## config.mk

```make
export PLATFORM = ihp-sg13g2
export DESIGN_NAME = rom_weight_sequencer
export DESIGN_NICKNAME = d
export VERILOG_FILES = /design/src/rtl/rom_weight_sequencer.sv
export SDC_FILE = /design/constraint.sdc
export NUM_CORES = 1
export LEC_CHECK = 0
export BUFFER_PORTS_ARGS = -buffer_cell sg13g2_buf_2
export CORE_AREA = 20 20 92 95
export DETAILED_ROUTE_END_ITERATION = 8
export DIE_AREA = 0 0 112 115
export GPL_ROUTABILITY_DRIVEN = 1
export PLACE_DENSITY = 0.85
export SYNTH_ARGS = -nofsm -noshare
export SYNTH_HDL_FRONTEND = slang
export SYNTH_SLANG_ARGS = --single-unit
```

## constraint.sdc

```tcl
create_clock -name clk_i -period 2.15 [get_ports clk_i]
set_input_delay 0.215 -clock clk_i [delete_from_list [all_inputs] [get_ports clk_i]]
set_output_delay 0.215 -clock clk_i [all_outputs]
set_load 0.05 [all_outputs]
```

## src/rtl/rom_weight_sequencer.sv

```systemverilog
// rom_weight_sequencer: walks a neuron weight ROM (1-cycle synchronous read)
// and streams the weights to the MAC over a valid/ready interface.
// A 2-entry skid FIFO absorbs the ROM read latency so that backpressure on
// ready_i never loses or duplicates a word.
// Optional build macro: ROM_WRITE_EN adds a PROG state and ROM write ports
// so the weights can be loaded before a read pass.
//
// Handshake: a weight transfers on a rising edge where valid_o & ready_i;
// valid_o and weight_o stay stable while valid_o=1 and ready_i=0, and
// valid_o never depends combinationally on ready_i.
module rom_weight_sequencer #(
    parameter int depth     = 3,
    parameter int width     = 8,
    parameter int N_WEIGHTS = 8
) (
    input  logic             clk_i,
    input  logic             reset_i,
    input  logic             start_i,
    output logic             ready_o,
    input  logic             abort_i,
    output logic [depth-1:0] rom_addr_o,
    input  logic [width-1:0] rom_data_i,
    output logic [width-1:0] weight_o,
    output logic             valid_o,
    input  logic             ready_i,
    output logic             last_o,
    output logic             done_o
`ifdef ROM_WRITE_EN
    ,
    input  logic             prog_valid_i,
    input  logic [width-1:0] prog_data_i,
    output logic [width-1:0] rom_wdata_o,
    output logic             rom_wen_o
`endif
);

    localparam int            LAST     = N_WEIGHTS - 1;
    localparam logic [depth:0] N_CNT    = N_WEIGHTS[depth:0];
    localparam logic [depth:0] LAST_CNT = LAST[depth:0];

    typedef enum logic [1:0] {IDLE, RUN, DONE, PROG} state_t;

    state_t state;
    state_t state_nxt;

    // issue_cnt is one bit wider than the address so that N_WEIGHTS = 2**depth
    // can be represented without the final address wrapping to 0
    logic [depth:0]   issue_cnt;
    logic [depth:0]   recv_cnt;
    logic             pend;
    logic [width-1:0] fifo_mem [2];
    logic             wr_ptr;
    logic             rd_ptr;
    logic [1:0]       occ;
    logic [2:0]       fill;
    logic             pop;
    logic             issue;
    logic             last_xfer;
    logic             flush;

    assign pop       = valid_o & ready_i;
    assign fill      = {1'b0, occ} + {2'b00, pend} - {2'b00, pop};
    assign flush     = (state == RUN) && abort_i;
    assign issue     = (state == RUN) && !abort_i && (issue_cnt < N_CNT) && (fill < 3'd2);
    assign last_xfer = (state == RUN) && pop && (recv_cnt == LAST_CNT);

`ifdef ROM_WRITE_EN
    logic [depth:0] wr_cnt;
    logic           wr_fire;

    assign wr_fire = (state == PROG) && prog_valid_i && !abort_i;
`endif

    // state register
    always_ff @(posedge clk_i) begin
        if (!reset_i) state <= IDLE;
        else          state <= state_nxt;
    end

    // next-state logic; abort beats a same-cycle last transfer
    always_comb begin
        state_nxt = state;
        case (state)
            IDLE: begin
                if (start_i) state_nxt = RUN;
`ifdef ROM_WRITE_EN
                else if (prog_valid_i) state_nxt = PROG;
`endif
            end
            RUN: begin
                if (abort_i)        state_nxt = IDLE;
                else if (last_xfer) state_nxt = DONE;
            end
            DONE: state_nxt = IDLE;
            PROG: begin
`ifdef ROM_WRITE_EN
                if (abort_i)                              state_nxt = IDLE;
                else if (prog_valid_i && wr_cnt == LAST_CNT) state_nxt = DONE;
`else
                state_nxt = IDLE;
`endif
            end
            default: state_nxt = IDLE;
        endcase
    end

    // outputs decoded from state and counters
    always_comb begin
        ready_o    = reset_i && (state == IDLE);
        done_o     = (state == DONE);
        valid_o    = (occ != 2'd0);
        weight_o   = valid_o ? fifo_mem[rd_ptr] : '0;
        last_o     = valid_o && (recv_cnt == LAST_CNT);
        rom_addr_o = (issue_cnt >= N_CNT) ? LAST_CNT[depth-1:0] : issue_cnt[depth-1:0];
`ifdef ROM_WRITE_EN
        rom_wen_o   = wr_fire;
        rom_wdata_o = wr_fire ? prog_data_i : '0;
        if (state == PROG) rom_addr_o = wr_cnt[depth-1:0];
`endif
    end

    // read issue / receive counters and the pending-read flag
    always_ff @(posedge clk_i) begin
        if (!reset_i || state != RUN || abort_i) begin
            issue_cnt <= '0;
            recv_cnt  <= '0;
            pend      <= 1'b0;
        end else begin
            if (issue) issue_cnt <= issue_cnt + 1'b1;
            if (pop)   recv_cnt  <= recv_cnt + 1'b1;
            pend <= issue;
        end
    end

    // 2-entry skid FIFO: capture ROM data one cycle after each issued read
    always_ff @(posedge clk_i) begin
        if (!reset_i) begin
            fifo_mem[0] <= '0;
            fifo_mem[1] <= '0;
            wr_ptr      <= 1'b0;
            rd_ptr      <= 1'b0;
            occ         <= 2'd0;
        end else if (flush) begin
            wr_ptr <= 1'b0;
            rd_ptr <= 1'b0;
            occ    <= 2'd0;
        end else begin
            if (pend) begin
                fifo_mem[wr_ptr] <= rom_data_i;
                wr_ptr           <= ~wr_ptr;
            end
            if (pop) rd_ptr <= ~rd_ptr;
            occ <= occ + {1'b0, pend} - {1'b0, pop};
        end
    end

`ifdef ROM_WRITE_EN
    // write counter for the programming pass
    always_ff @(posedge clk_i) begin
        if (!reset_i || state != PROG) wr_cnt <= '0;
        else if (wr_fire)              wr_cnt <= wr_cnt + 1'b1;
    end
`endif

    // parameter legality and FIFO overflow guard
    always_ff @(posedge clk_i) begin
        if (reset_i) begin
            assert (N_WEIGHTS >= 1 && N_WEIGHTS <= (1 << depth));
            assert (!(pend && !pop && occ == 2'd2));
        end
    end

endmodule
```

==> summary.txt, run 1 <==
Max-Cap Viols -> 0
Leakage power -> 112 nW
Worst relative slew slack -> 79.3%
Tapcells -> 0
Hold buffers post-CTS -> 0
Post-synthesis sequential area ratio -> 51.9%
Worst Path Required -> 1930 ps
Synthesis-stage register bit count -> 32
Reg2Reg Depth -> 4
Post-layout minimum cycle time -> 1310 ps
Max IR drop VDD -> 2.47 mV
Vias -> 1193
Top FF cell, synth -> dfrbpq_1
Tcrit/Tclk final -> 61.2%
Most Crowded Layer GR -> Metal2
Die Area -> 12900 um^2
GRT Metal2 Usage -> 15.0%
Register area -> 1570 um^2
GR Layer Usage Metal4 -> 0%
Routed wire length per instance -> 20.5 um
Nets -> 249
Clk buf depth -> 2
Die W -> 112 um
Syn Area/Cell -> 18.0 um^2
Hold Path End -> fifo_mem[0][2]$_SDFFCE_PN0P_
Reg2Reg Setup Slack -> 970 ps
Postcts setup bufs -> 0
Fillers -> 266
Antenna violations before repair -> 0
Setup TNS -> 0 ps
GR Overflow Total -> 0
Worst hold path stage count -> 2
Pwr/cell area -> 324 nW/um^2
Die H -> 115 um
Yosys top cell area share -> 51.9%
GRT Total Usage -> 5.78%
CP startpoint kind -> register
CTS tree -> built
Worst-Margin Slew -> 520 ps
CTS Buf Count -> 9
Synth warn -> 1
Worst Path Max Fanout -> 8
Post-route cell area -> 3570 um^2
Initial Util -> 58.8%
CTS root buffer -> buf_4
Clock-pin slew on the worst setup and hold paths -> 40 ps
Most frequent cell after synthesis -> dfrbpq_1
Final worst slack -> 835 ps
Metal4 Wirelength -> 31 um
Detail Route Antenna Nets -> 0
Layout area overhead -> 18.0%
Post-CTS Resized -> 0
I/O Buffers -> 27
H-tree depth -> 3
Final core utilization -> 69.4%
Critical path class -> reg2out
CP endpoint kind -> output port
Pin count of the biggest net entering global routing -> 9
Area leader, netlist -> dfrbpq_1
Setup WS pre-CTS -> 901 ps
Vias/cell -> 5.10
Cells after synthesis -> 168
Detailed Route Iter0 Violations -> 39
Unrepaired setup endpoints after global routing -> false
Final std cells w/o fill -> 234
Hold_ws -> 195 ps
Hold Crit Class -> in2reg
FMAX -> 760 MHz
Routing usage on Metal3 -> 9.05%
Area contributors post-synth -> dfrbpq_1, mux2_1, and2_1
Placed cell count -> 225
Clk Latency, worst-skew pair -> 220 ps
Syn Std Cell Area -> 3020 um^2
Sink Count -> 32
Top Ports -> 28
Final setup violation count -> 0
Synth top cells by count -> dfrbpq_1, and2_1, mux2_1, a21oi_1, nand2b_1
Distinct cells, synth -> 30
Multi-input gate area -> 1320 um^2
First-pass GRT wire length -> 7780 um
Routability congestion estimate -> 0.511
Share of layout cells above drive strength 1 -> 17.1%
CORE AREA -> 5140 um^2
Final Max Slew Viols -> 0
First drt pass iteration count -> 4
Final Hold Viols -> 0
Final Skew -> 2.80 ps
Drt total wl -> 4810 um
Power Total -> 1.16 mW
Core Rows -> 19
Reg2reg end -> fifo_mem[1][4]$_SDFFCE_PN0P_
Status -> finished, final reports clean
Number of inserted diodes -> 0
Dpl cell area -> 3430 um^2
HP Start -> rom_data_i[2]
Crit path DAT -> 1100 ps
Final HPWL DP -> 3740 um
Reg2Reg Launch Point -> state[0]$_SDFFE_PN0P_
Vias in the first global route -> 1306
DRC -> 0
Max-fanout violation count -> 0
Routed wl Metal3 -> 2070 um
Metal2 wire length -> 2700 um
[critical path, stage by stage, from the launching register on]
cell	delay [ps]
dfrbpq_1	220
buf_1	130
buf_1	180
nand2_1	100
a21oi_1	90
buf_2	170
[worst max path at each step]
stage	to	cells past startpoint
after floorplan	state[0]$_SDFFE_PN0P_	4
after global placement	fifo_mem[0][4]$_SDFFCE_PN0P_	5
after detailed placement	fifo_mem[1][4]$_SDFFCE_PN0P_	5
after CTS	weight_o[1]	5
after global routing	weight_o[1]	5
final	weight_o[1]	5
[per-layer routing]
metal	part of all wire, %	vias to the layer above
Metal5	0	-
Metal3	43	8
Metal4	0.65	0
Metal2	56	506
Metal1	-	679
[area by class of cell]
cell class                 count  area share (%)
tie                           32            6.51
multi-input combinational    124            37.2
inverter                       4           0.611
clock buffer                   9            3.66
sequential                    32            44.0
timing repair buffer          33            8.09
[state kept, by name (all words and copies together) (netlist names), named ones only]
signal,count
occ,2
pend,1
state,2
rd_ptr,1
issue_cnt,4
recv_cnt,4
wr_ptr,1
fifo_mem,16
[where the power goes]
group | switching, mW | internal (mW)
Clock | 0.131 | 0.153
Sequential | 0.00543 | 0.816
Combinational | 0.0314 | 0.0203
[cell usage in the layout (no fill, tap or decap), drive strengths merged, types with 4 or more instances in the layout]
cell	n
mux2	18
buf	42
tiehi	32
a21oi	14
and2	21
dfrbpq	32
o21ai	4
or2	5
nand2b	15
nor2	14
nand2	13
inv	4
[cells by family (layout without fill, tap and decap cells)]
family / count (synthesis) / in the layout / synth area share (%)
multiplexers: 18 / 18 / 10.8
flip-flops: 32 / 32 / 51.9
XOR/XNOR: 6 / 6 / 2.88
AO/OA/AOI/OAI: 21 / 21 / 6.61
other: 1 / 32 / 0.240
buffers and inverters: 11 / 46 / 4.02
AND/OR/NAND/NOR: 79 / 79 / 23.5
(Power assumes the default switching activity.)
==> run 2: changes to the inputs <==
CORE_AREA = 20 20 98 101   (was 20 20 92 95)
DIE_AREA = 0 0 118 121   (was 0 0 112 115)
PLACE_DENSITY = 0.76   (was 0.85)
clock period = 1.2 ns   (was 2.15 ns; I/O delays follow)
==> summary.txt, run 2 (synthesis results as in run 1) <==
CP startpoint kind -> register
Final worst slack -> 128 ps
FMAX -> 933 MHz
Vias -> 1205
Cell internal pwr -> 1.77 mW
H-tree depth -> 3
Final HPWL DP -> 3580 um
Routed wire length per instance -> 19.6 um
Vias in the first global route -> 1298
Number of inserted diodes -> 0
Max IR drop VDD -> 3.24 mV
CTS Buf Count -> 9
Clock-pin slew on the worst setup and hold paths -> 40 ps
Die W -> 118 um
GRT Total Usage -> 5.00%
CP delay by family, top -> buffers and inverters
Detailed Route Iter0 Violations -> 49
Placed cell count -> 227
Max-Cap Viols -> 0
Nets -> 254
CTS root buffer -> buf_4
Antenna violations before repair -> 0
DRC -> 0
Post-route cell area -> 3630 um^2
Slowest stage delay, CP -> 260 ps
Final Skew -> 3.19 ps
Final Max Slew Viols -> 0
Fillers -> 316
Pin count of the biggest net entering global routing -> 9
GR Overflow Total -> 0
Worst relative slew slack -> 88.6%
Most frequent cells in the layout -> dfrbpq_1, tiehi, buf_2
Hold Crit Class -> in2reg
Critical path class -> reg2out
Comb pwr share -> 4.6%
Sink Count -> 32
Dpl cell area -> 3450 um^2
Initial Util -> 51.4%
Vias/cell -> 5.04
First drt pass iteration count -> 4
Crit-path cells -> nor2_2, buf_2, a21oi_1, buf_2
Clock power share -> 24.4%
Status -> finished, final reports clean
Power Total -> 2.07 mW
Final setup violation count -> 0
Routability congestion estimate -> 0.503
Top reg by flops -> fifo_mem
Tapcells -> 0
Cell mode on critical path -> buf_2
Die Area -> 14300 um^2
Seq pwr share -> 71.0%
Share of layout cells above drive strength 1 -> 18.4%
Final std cells w/o fill -> 239
Pwr/cell area -> 571 nW/um^2
Psw -> 0.298 mW
CP endpoint kind -> output port
Leakage power -> 155 nW
Layout area overhead -> 20.0%
Core Rows -> 20
Worst-Margin Slew -> 286 ps
CORE AREA -> 5880 um^2
Clk buf depth -> 2
Setup TNS -> 0 ps
Top Ports -> 28
Sw Ratio -> 14.4%
Max FFs per register -> 16
Unrepaired setup endpoints after global routing -> false
CP Buf/Inv Count -> 2
Die H -> 121 um
Critical-path top delay cell -> dfrbpq_1
Hold buffers post-CTS -> 0
Worst Path Required -> 1080 ps
Final Hold Viols -> 0
Biggest regs -> fifo_mem x16, issue_cnt x4, recv_cnt x4
Post-layout minimum cycle time -> 1070 ps
Tcrit/Tclk final -> 89.4%
CTS tree -> built
Reg2Reg Setup Slack -> 280 ps
Drt total wl -> 4690 um
I/O Buffers -> 27
Hold_ws -> 96.6 ps
Worst Path Max Fanout -> 8
Setup WS pre-CTS -> 25.2 ps
Detail Route Antenna Nets -> 0
Crit path DAT -> 950 ps
Clk Latency, worst-skew pair -> 220 ps
Final core utilization -> 61.7%
First-pass GRT wire length -> 7500 um
Max-fanout violation count -> 0
## run 2: timing repair
action                                 CTS  global route
endpoints found under the hold margin    0             0
gates resized for setup                  0             1
setup buffers                            0             3
setup endpoints to repair                0            24
## run 2: power groups by stage
stage / combinational (mW) / sequential (mW) / clock (mW)
6_report: 0.0948 / 1.47 / 0.505
5_1_grt: 0.105 / 1.47 / 0.567
4_1_cts: 0.0931 / 1.47 / 0.528
3_5_place_dp: 0.0930 / 1.49 / 0
3_3_place_gp: 0.0921 / 1.49 / 0
2_1_floorplan: 0.0666 / 1.48 / 0
## run 2: per-layer routing
metal / vias to the layer above / GRT usage [%] / routed length (um)
Metal2: 507 / 12.2 / 2430
Metal4: 0 / 0 / 75
Metal1: 690 / - / -
Metal5: - / 0 / 0
Metal3: 8 / 8.38 / 2190
## run 2: worst paths after layout
path / from / end / cells past startpoint
max reg2reg: pend$_SDFF_PP0_ / issue_cnt[2]$_SDFFE_PP0P_ / 5
min: rom_data_i[4] / fifo_mem[1][4]$_SDFFCE_PN0P_ / 2
min reg2reg: recv_cnt[3]$_SDFFE_PP0P_ / recv_cnt[3]$_SDFFE_PP0P_ / 2
max: occ[0]$_SDFF_PP0_ / weight_o[7] / 4
## run 2: final cells by class
type	count	area, um^2	area share [%]
clock buffer	9	131	3.60
inverter	4	21.8	0.601
multi-input combinational	124	1320	36.5
sequential	32	1570	43.2
tie	32	232	6.41
timing repair buffer	38	348	9.61
## run 2: worst reg2reg max path, stage by stage (launching register included)
cell and delay [ps]:
dfrbpq_1 220, buf_1 120, o21ai_1 100, a22oi_1 140
or3_1 160, a21oi_1 70
